<file path="src/rtl/ball_control_if.sv">
// ball_control_if
// Groups the frame-level signals exchanged between the game-control FSM and
// the blocks around it.
//   frame_tick      : one-clk pulse per video frame
//   start           : one-clk pulse, begins a new game from GAME_OVER
//   ball_center_x/y : current ball position (10 bit) from the ball-position stage
//   paddle_left_y   : left paddle centre y (10 bit)
//   paddle_right_y  : right paddle centre y (10 bit)
//   cw_ballMovement : 4-bit move command to the ball-position stage
//   score_left/right: 4-bit point counters
//   game_over       : high while the game is over
// The slave modport is the view of ball_control; master is the driving side.
interface ball_control_if;
  logic       frame_tick;
  logic       start;
  logic [9:0] ball_center_x;
  logic [9:0] ball_center_y;
  logic [9:0] paddle_left_y;
  logic [9:0] paddle_right_y;
  logic [3:0] cw_ballMovement;
  logic [3:0] score_left;
  logic [3:0] score_right;
  logic       game_over;

  modport slave (
    input  frame_tick, start, ball_center_x, ball_center_y,
           paddle_left_y, paddle_right_y,
    output cw_ballMovement, score_left, score_right, game_over
  );

  modport master (
    output frame_tick, start, ball_center_x, ball_center_y,
           paddle_left_y, paddle_right_y,
    input  cw_ballMovement, score_left, score_right, game_over
  );
endinterface

</file>
<file path="src/rtl/ball_control.sv">
// ball_control
// Game-control FSM for a two-player paddle game. Once per frame_tick it decides
// how the ball moves (bounces off paddles and walls), detects misses, keeps
// score and handles serve delay and game over.
// Ports:
//   clk     : system clock, all state changes on its rising edge
//   reset_n : asynchronous active-low reset
//   bus     : ball_control_if.slave (frame_tick, start, ball/paddle
//             positions in; move command, scores, game_over out)
// Move command encoding: 0 hold, 1 (+x,+y), 2 (-x,-y), 3 (-x,+y),
// 4 (+x,-y), 5 recentre the ball.
module ball_control #(
  parameter int WIN_SCORE      = 7,
  parameter int SERVE_FRAMES   = 60,
  parameter int BALL_R         = 4,
  parameter int PADDLE_HALF_H  = 24,
  parameter int LEFT_PADDLE_X  = 20,
  parameter int RIGHT_PADDLE_X = 620
) (
  input  logic          clk,
  input  logic          reset_n,
  ball_control_if.slave bus
);

  localparam int CNT_W = (SERVE_FRAMES > 1) ? $clog2(SERVE_FRAMES) : 1;
  localparam logic [CNT_W-1:0] SERVE_LAST = CNT_W'(SERVE_FRAMES - 1);

  localparam logic [9:0] MISS_LO    = 10'(BALL_R);
  localparam logic [9:0] MISS_HI    = 10'(639 - BALL_R);
  localparam logic [9:0] WALL_TOP   = 10'(BALL_R);
  localparam logic [9:0] WALL_BOT   = 10'(479 - BALL_R);
  localparam logic [9:0] LEFT_HIT   = 10'(LEFT_PADDLE_X + BALL_R);
  localparam logic [9:0] RIGHT_HIT  = 10'(RIGHT_PADDLE_X - BALL_R);
  localparam logic [9:0] HALF_H     = 10'(PADDLE_HALF_H);
  localparam logic [3:0] WIN        = 4'(WIN_SCORE);

  localparam logic [3:0] CW_HOLD     = 4'b0000;
  localparam logic [3:0] CW_RECENTRE = 4'b0101;

  typedef enum logic [1:0] {SERVE, PLAY, SCORE, GAME_OVER} state_e;

  state_e           state_q, state_d;
  logic [CNT_W-1:0] serveCnt_q, serveCnt_d;
  logic             dirX_q, dirX_d;
  logic             dirY_q, dirY_d;
  logic [3:0]       scoreLeft_q, scoreLeft_d;
  logic [3:0]       scoreRight_q, scoreRight_d;
  logic             scorerLeft_q, scorerLeft_d;
  logic [3:0]       cw_q, cw_d;

  logic             bounceDirX, bounceDirY;
  logic [3:0]       bumpedScore;

  // Unsigned distance between two coordinates, always larger minus smaller
  // so the result never wraps.
  function automatic logic [9:0] absDiff(input logic [9:0] a, input logic [9:0] b);
    return (a >= b) ? (a - b) : (b - a);
  endfunction

  // Direction pair to move command.
  function automatic logic [3:0] moveCode(input logic dx, input logic dy);
    logic [3:0] code;
    case ({dx, dy})
      2'b11:   code = 4'b0001;
      2'b00:   code = 4'b0010;
      2'b01:   code = 4'b0011;
      default: code = 4'b0100;
    endcase
    return code;
  endfunction

  // Directions after this frame's collisions. Paddle and wall checks are
  // independent so a corner hit flips both axes in the same tick. A paddle
  // only reflects a ball that is travelling toward it.
  always_comb begin
    bounceDirX = dirX_q;
    bounceDirY = dirY_q;
    if (!dirX_q && (bus.ball_center_x <= LEFT_HIT) &&
        (absDiff(bus.ball_center_y, bus.paddle_left_y) <= HALF_H)) begin
      bounceDirX = 1'b1;
    end else if (dirX_q && (bus.ball_center_x >= RIGHT_HIT) &&
                 (absDiff(bus.ball_center_y, bus.paddle_right_y) <= HALF_H)) begin
      bounceDirX = 1'b0;
    end
    if (bus.ball_center_y <= WALL_TOP) begin
      bounceDirY = 1'b1;
    end else if (bus.ball_center_y >= WALL_BOT) begin
      bounceDirY = 1'b0;
    end
  end

  // The scorer's counter plus one, held at WIN so it can never wrap.
  always_comb begin
    bumpedScore = scorerLeft_q ? scoreLeft_q : scoreRight_q;
    if (bumpedScore < WIN) begin
      bumpedScore = bumpedScore + 4'd1;
    end else begin
      bumpedScore = WIN;
    end
  end

  // Next-state logic. Every move command is registered, so the command for a
  // frame_tick appears on the cycle after the tick. A miss emits nothing on
  // its own tick; the recentre follows from the one-cycle SCORE state.
  always_comb begin
    state_d      = state_q;
    serveCnt_d   = serveCnt_q;
    dirX_d       = dirX_q;
    dirY_d       = dirY_q;
    scoreLeft_d  = scoreLeft_q;
    scoreRight_d = scoreRight_q;
    scorerLeft_d = scorerLeft_q;
    cw_d         = CW_HOLD;

    case (state_q)
      SERVE: begin
        if (bus.frame_tick) begin
          if (serveCnt_q == SERVE_LAST) begin
            serveCnt_d = '0;
            state_d    = PLAY;
          end else begin
            serveCnt_d = serveCnt_q + CNT_W'(1);
          end
        end
      end

      PLAY: begin
        if (bus.frame_tick) begin
          if (bus.ball_center_x <= MISS_LO) begin
            scorerLeft_d = 1'b0;
            state_d      = SCORE;
          end else if (bus.ball_center_x >= MISS_HI) begin
            scorerLeft_d = 1'b1;
            state_d      = SCORE;
          end else begin
            dirX_d = bounceDirX;
            dirY_d = bounceDirY;
            cw_d   = moveCode(bounceDirX, bounceDirY);
          end
        end
      end

      SCORE: begin
        // Serve heads toward the player who just conceded.
        cw_d       = CW_RECENTRE;
        serveCnt_d = '0;
        dirY_d     = 1'b1;
        if (scorerLeft_q) begin
          scoreLeft_d = bumpedScore;
          dirX_d      = 1'b1;
        end else begin
          scoreRight_d = bumpedScore;
          dirX_d       = 1'b0;
        end
        state_d = (bumpedScore == WIN) ? GAME_OVER : SERVE;
      end

      GAME_OVER: begin
        // start takes priority over any coincident frame_tick.
        if (bus.start) begin
          scoreLeft_d  = '0;
          scoreRight_d = '0;
          cw_d         = CW_RECENTRE;
          dirX_d       = 1'b1;
          dirY_d       = 1'b1;
          serveCnt_d   = '0;
          state_d      = SERVE;
        end
      end

      default: begin
        state_d = SERVE;
      end
    endcase
  end

  // State registers; reset also clears any move command still pending.
  always_ff @(posedge clk or negedge reset_n) begin
    if (!reset_n) begin
      state_q      <= SERVE;
      serveCnt_q   <= '0;
      dirX_q       <= 1'b1;
      dirY_q       <= 1'b1;
      scoreLeft_q  <= '0;
      scoreRight_q <= '0;
      scorerLeft_q <= 1'b0;
      cw_q         <= CW_HOLD;
    end else begin
      state_q      <= state_d;
      serveCnt_q   <= serveCnt_d;
      dirX_q       <= dirX_d;
      dirY_q       <= dirY_d;
      scoreLeft_q  <= scoreLeft_d;
      scoreRight_q <= scoreRight_d;
      scorerLeft_q <= scorerLeft_d;
      cw_q         <= cw_d;
    end
  end

  assign bus.cw_ballMovement = cw_q;
  assign bus.score_left      = scoreLeft_q;
  assign bus.score_right     = scoreRight_q;
  assign bus.game_over       = (state_q == GAME_OVER);

endmodule

</file>
<file path="src/flat_wrapper.sv">
// flat-port wrapper written by rule: the top's interface ports become plain ports
module ball_control_flat 
#(
  parameter int WIN_SCORE      = 7,
  parameter int SERVE_FRAMES   = 60,
  parameter int BALL_R         = 4,
  parameter int PADDLE_HALF_H  = 24,
  parameter int LEFT_PADDLE_X  = 20,
  parameter int RIGHT_PADDLE_X = 620
)
  (clk, reset_n, bus_frame_tick, bus_start, bus_ball_center_x, bus_ball_center_y, bus_paddle_left_y, bus_paddle_right_y, bus_cw_ballMovement, bus_score_left, bus_score_right, bus_game_over);
  ball_control_if bus_i ();
  input  logic clk;
  input  logic reset_n;
  input wire logic [$bits(bus_i.frame_tick)-1:0] bus_frame_tick;
  input wire logic [$bits(bus_i.start)-1:0] bus_start;
  input wire logic [$bits(bus_i.ball_center_x)-1:0] bus_ball_center_x;
  input wire logic [$bits(bus_i.ball_center_y)-1:0] bus_ball_center_y;
  input wire logic [$bits(bus_i.paddle_left_y)-1:0] bus_paddle_left_y;
  input wire logic [$bits(bus_i.paddle_right_y)-1:0] bus_paddle_right_y;
  output wire logic [$bits(bus_i.cw_ballMovement)-1:0] bus_cw_ballMovement;
  output wire logic [$bits(bus_i.score_left)-1:0] bus_score_left;
  output wire logic [$bits(bus_i.score_right)-1:0] bus_score_right;
  output wire logic [$bits(bus_i.game_over)-1:0] bus_game_over;
  assign bus_i.frame_tick = bus_frame_tick;
  assign bus_i.start = bus_start;
  assign bus_i.ball_center_x = bus_ball_center_x;
  assign bus_i.ball_center_y = bus_ball_center_y;
  assign bus_i.paddle_left_y = bus_paddle_left_y;
  assign bus_i.paddle_right_y = bus_paddle_right_y;
  assign bus_cw_ballMovement = bus_i.cw_ballMovement;
  assign bus_score_left = bus_i.score_left;
  assign bus_score_right = bus_i.score_right;
  assign bus_game_over = bus_i.game_over;
  ball_control #(.WIN_SCORE(WIN_SCORE), .SERVE_FRAMES(SERVE_FRAMES), .BALL_R(BALL_R), .PADDLE_HALF_H(PADDLE_HALF_H), .LEFT_PADDLE_X(LEFT_PADDLE_X), .RIGHT_PADDLE_X(RIGHT_PADDLE_X)) u_core (.clk(clk), .reset_n(reset_n), .bus(bus_i));
endmodule
</file>
<file path="config.mk">
export PLATFORM = ihp-sg13g2
export DESIGN_NAME = ball_control_flat
export DESIGN_NICKNAME = d
export VERILOG_FILES = /design/src/rtl/ball_control_if.sv /design/src/rtl/ball_control.sv /design/src/flat_wrapper.sv
export SDC_FILE = /design/constraint.sdc
export NUM_CORES = 1
export LEC_CHECK = 0
export ABC_CLOCK_PERIOD_IN_PS = 2200
export BUFFER_PORTS_ARGS = -buffer_cell sg13g2_buf_2
export CAP_MARGIN = 20
export CORE_AREA = 25 25 120 170
export CTS_CLUSTER_DIAMETER = 120
export DETAILED_ROUTE_END_ITERATION = 8
export DIE_AREA = 0 0 145 195
export PLACE_DENSITY = 0.57
export SYNTH_ARGS = -nofsm -noshare
export SYNTH_HDL_FRONTEND = slang
export SYNTH_SLANG_ARGS = --single-unit
</file>
<file path="constraint.sdc">
create_clock -name clk -period 2.2 [get_ports clk]
set_clock_uncertainty 0.1 [all_clocks]
set_input_delay 0.11 -clock clk [delete_from_list [all_inputs] [get_ports clk]]
set_output_delay 0.11 -clock clk [all_outputs]
set_load 0.05 [all_outputs]
</file>
==> impl_metrics.tcl <==
set metrics [dict create \
    powerDensity_nw_per_um2 331.0 \
    coreArea_um2 13230 \
    relSlewSlack_pct 85.88 \
    ant_nets 0 \
    critPathSlowestCell "a221oi_1" \
    sw_frac_of_total_pct 37.27 \
    final_nets 558 \
    area_delta_synth_final_pct 6.794 \
    fin_tns_setup_ns 0 \
    cts_resized 0 \
    hold_buffers 0 \
    dieArea_um2 28280 \
    layout_common_cells "buf_2, o21ai_1, nand2_1" \
    tightest_slew_ns 0.3541 \
    cts.path.max_buffers 2 \
    yosys_warnings 1 \
    p_seq_share_pct 39.5 \
    clock_sinks 20 \
    hold_viol 0 \
    max-vdd-ir-drop_mv 3.641 \
    hpwlAfterDp_um 11420 \
    viasPerCell 6.736 \
    synth.avg_cell_area_um2 11.89 \
    grt_setup_unrepaired "no" \
    cts_tree "done" \
    crit_top_cell "a221oi_1" \
    vias 3449 \
    r2r_slack_ns 0.79 \
    cts_buffers 5 \
    status "finished clean" \
    synth.distinct_cells 33 \
    synthTopCellsByArea "dfrbpq_1, o21ai_1, a221oi_1, nand2_1, a21oi_1" \
    cts_setup_buffers 0 \
    num_io_pins 57 \
    critical_path_class "in -> reg" \
    track_usage_pct 6.181 \
    grt_overflow 0 \
    clockRootBuffer "buf_8" \
    routed_wl_um 13110 \
    synth-seq-area-share_pct 18.07 \
    required_ns 2.09 \
    final_area_um2 5790 \
    p_clk_share_pct 13.3 \
    die_w_um 145 \
    numPortBuffers 53 \
    drv_slew 0 \
    path_max_fanout 8 \
    setup_slack_ns 0.2066 \
    place.gp.congestion 0.5094 \
    arrival_ns 1.88 \
    grt_max_degree 9 \
    cts.clk_slew.worst_paths_ns 0.03 \
    syn-cell-area_um2 5421 \
    clock_latency_ns 0.14 \
    fmax_ghz 0.5017 \
    power.switching_mw 0.7143 \
    drt_first_pass_iters 4 \
    cpPeakStageDelay_ns 0.27 \
    endpoint_kind "flop" \
    r2r_cells 8 \
    start_kind "input pin" \
    diodes 0 \
    rr_startpoint "u_core.state_q[0]$_DFFE_PN0P_" \
    start_util_pct 40.99 \
    power.total_mw 1.916 \
    syn_inst 456 \
    internal_power_mw 1.202 \
    die_y_um 195 \
    htreeDepth 2 \
    antenna_found_initial 0 \
    wire_per_inst_um 25.61 \
    period_minus_slack_ns 1.993 \
    p_leak_nw 484.7 \
    post_route_cells_drive_above_1_share_pct 12.70 \
    well_tap_count 0 \
    drc 0 \
    yosys.area.top_type "dfrbpq_1" \
    period_share_pct 90.61 \
    rows 37 \
    synth-seq-cells 20 \
    final_common_cell "buf_2" \
    comb_power_share_pct 47.2 \
    maxCapViolCount 0 \
    first_global_vias 3245 \
    synth_top_area_share_pct 18.07 \
    critPathLaunch "bus_paddle_right_y[0]" \
    cp_cell_sequence "buf_2 -> nor2b_2 -> o21ai_1 -> a221oi_1 -> nor2_1 -> a221oi_1 -> buf_1 -> and2_1 -> o21ai_1 -> a221oi_1 -> nand2_1 -> a221oi_1" \
    drtIter0Drc 213 \
    grt_pass1_wl_um 20520 \
    pre_cts_ws_ns 0.07339 \
    drv_fanout 0 \
    worstHoldPathType "in -> async" \
    place_area_um2 5672 \
    finalSetupViolations 0 \
]
[cell type report]
type	instances	area [µm²]
inverters	29	157.9
fillers	865	7435
flip-flops and latches	20	979.8
multi-input cells	374	3819
tie cells	3	21.77
clock buffers	5	117.9
repair buffers	81	693.1
[power by group through the flow]
stage	combinational [mW]	sequential, mW	clock, mW
2_1_floorplan	0.587	0.854	0
3_3_place_gp	0.894	0.760	0
3_5_place_dp	0.906	0.762	0
4_1_cts	0.908	0.759	0.261
5_1_grt	0.990	0.773	0.275
6_report	0.905	0.757	0.255
[flip-flops by register name, indices dropped and copies added (netlist names)]
signal,count
u_core.serveCnt_q,6
u_core.scorerLeft_q,1
u_core.dirX_q,1
u_core.state_q,2
u_core.bus.score_left,3
u_core.bus.cw_ballMovement,3
u_core.dirY_q,1
u_core.bus.score_right,3
[synthesized netlist by cell type (all sizes together)]
cell     n
o21ai   48
nand2   43
buf     32
a21oi   29
inv     29
nor2    29
a221oi  24
nand2b  21
nand3   21
and2    20
dfrbpq  20
nor2b   19
nand4   16
mux2    13
nor3    13
a22oi   11
a21o    10
xnor2   10
or2      9
or3      8
xor2     8
and3     6
nor4     6
nand3b   5
or4      4
and4     1
tielo    1
[metal layers]
metal | up-vias | wire [µm] | GRT usage [%]
Metal4 | 0 | 959 | 0.4445
Metal1 | 1755 | - | -
Metal5 | - | 0 | 0
Metal2 | 1563 | 7555 | 18.00
Metal3 | 131 | 4597 | 7.567
[through the flow]
stage	hold WS, ns	cells	util, %
global route	0.09766	512	43.78
finish	0.09801	512	43.78
floorplan	0.1070	458	-
global placement	0.1813	507	42.89
CTS	0.09648	512	43.78
detailed placement	0.1848	507	42.89
[final timing paths]
kind / endpoint
max: u_core.bus.cw_ballMovement[1]$_DFF_PN0_
min: u_core.serveCnt_q[3]$_DFFE_PN0P_
max reg2reg: u_core.serveCnt_q[5]$_DFFE_PN0P_
min reg2reg: u_core.dirY_q$_DFFE_PN1P_
max in group asynchronous: u_core.bus.score_left[1]$_DFFE_PN0P_
min in group clk: u_core.state_q[1]$_DFFE_PN0P_
[cells by family after synthesis]
family / synth area share, %
xor+xnor: 4.820
compound gates: 23.86
simple gates: 37.42
other cells: 0.1339
flops: 18.07
buf+inv: 11.35
mux: 4.351
[critical path, delay by kind of cell]
kind	cells	cell delay, ns
AND/OR/NAND/NOR	4	0.46
AO/OA/AOI/OAI	6	1.06
buffers and inverters	2	0.24
Power figures use the tool's default switching activity.
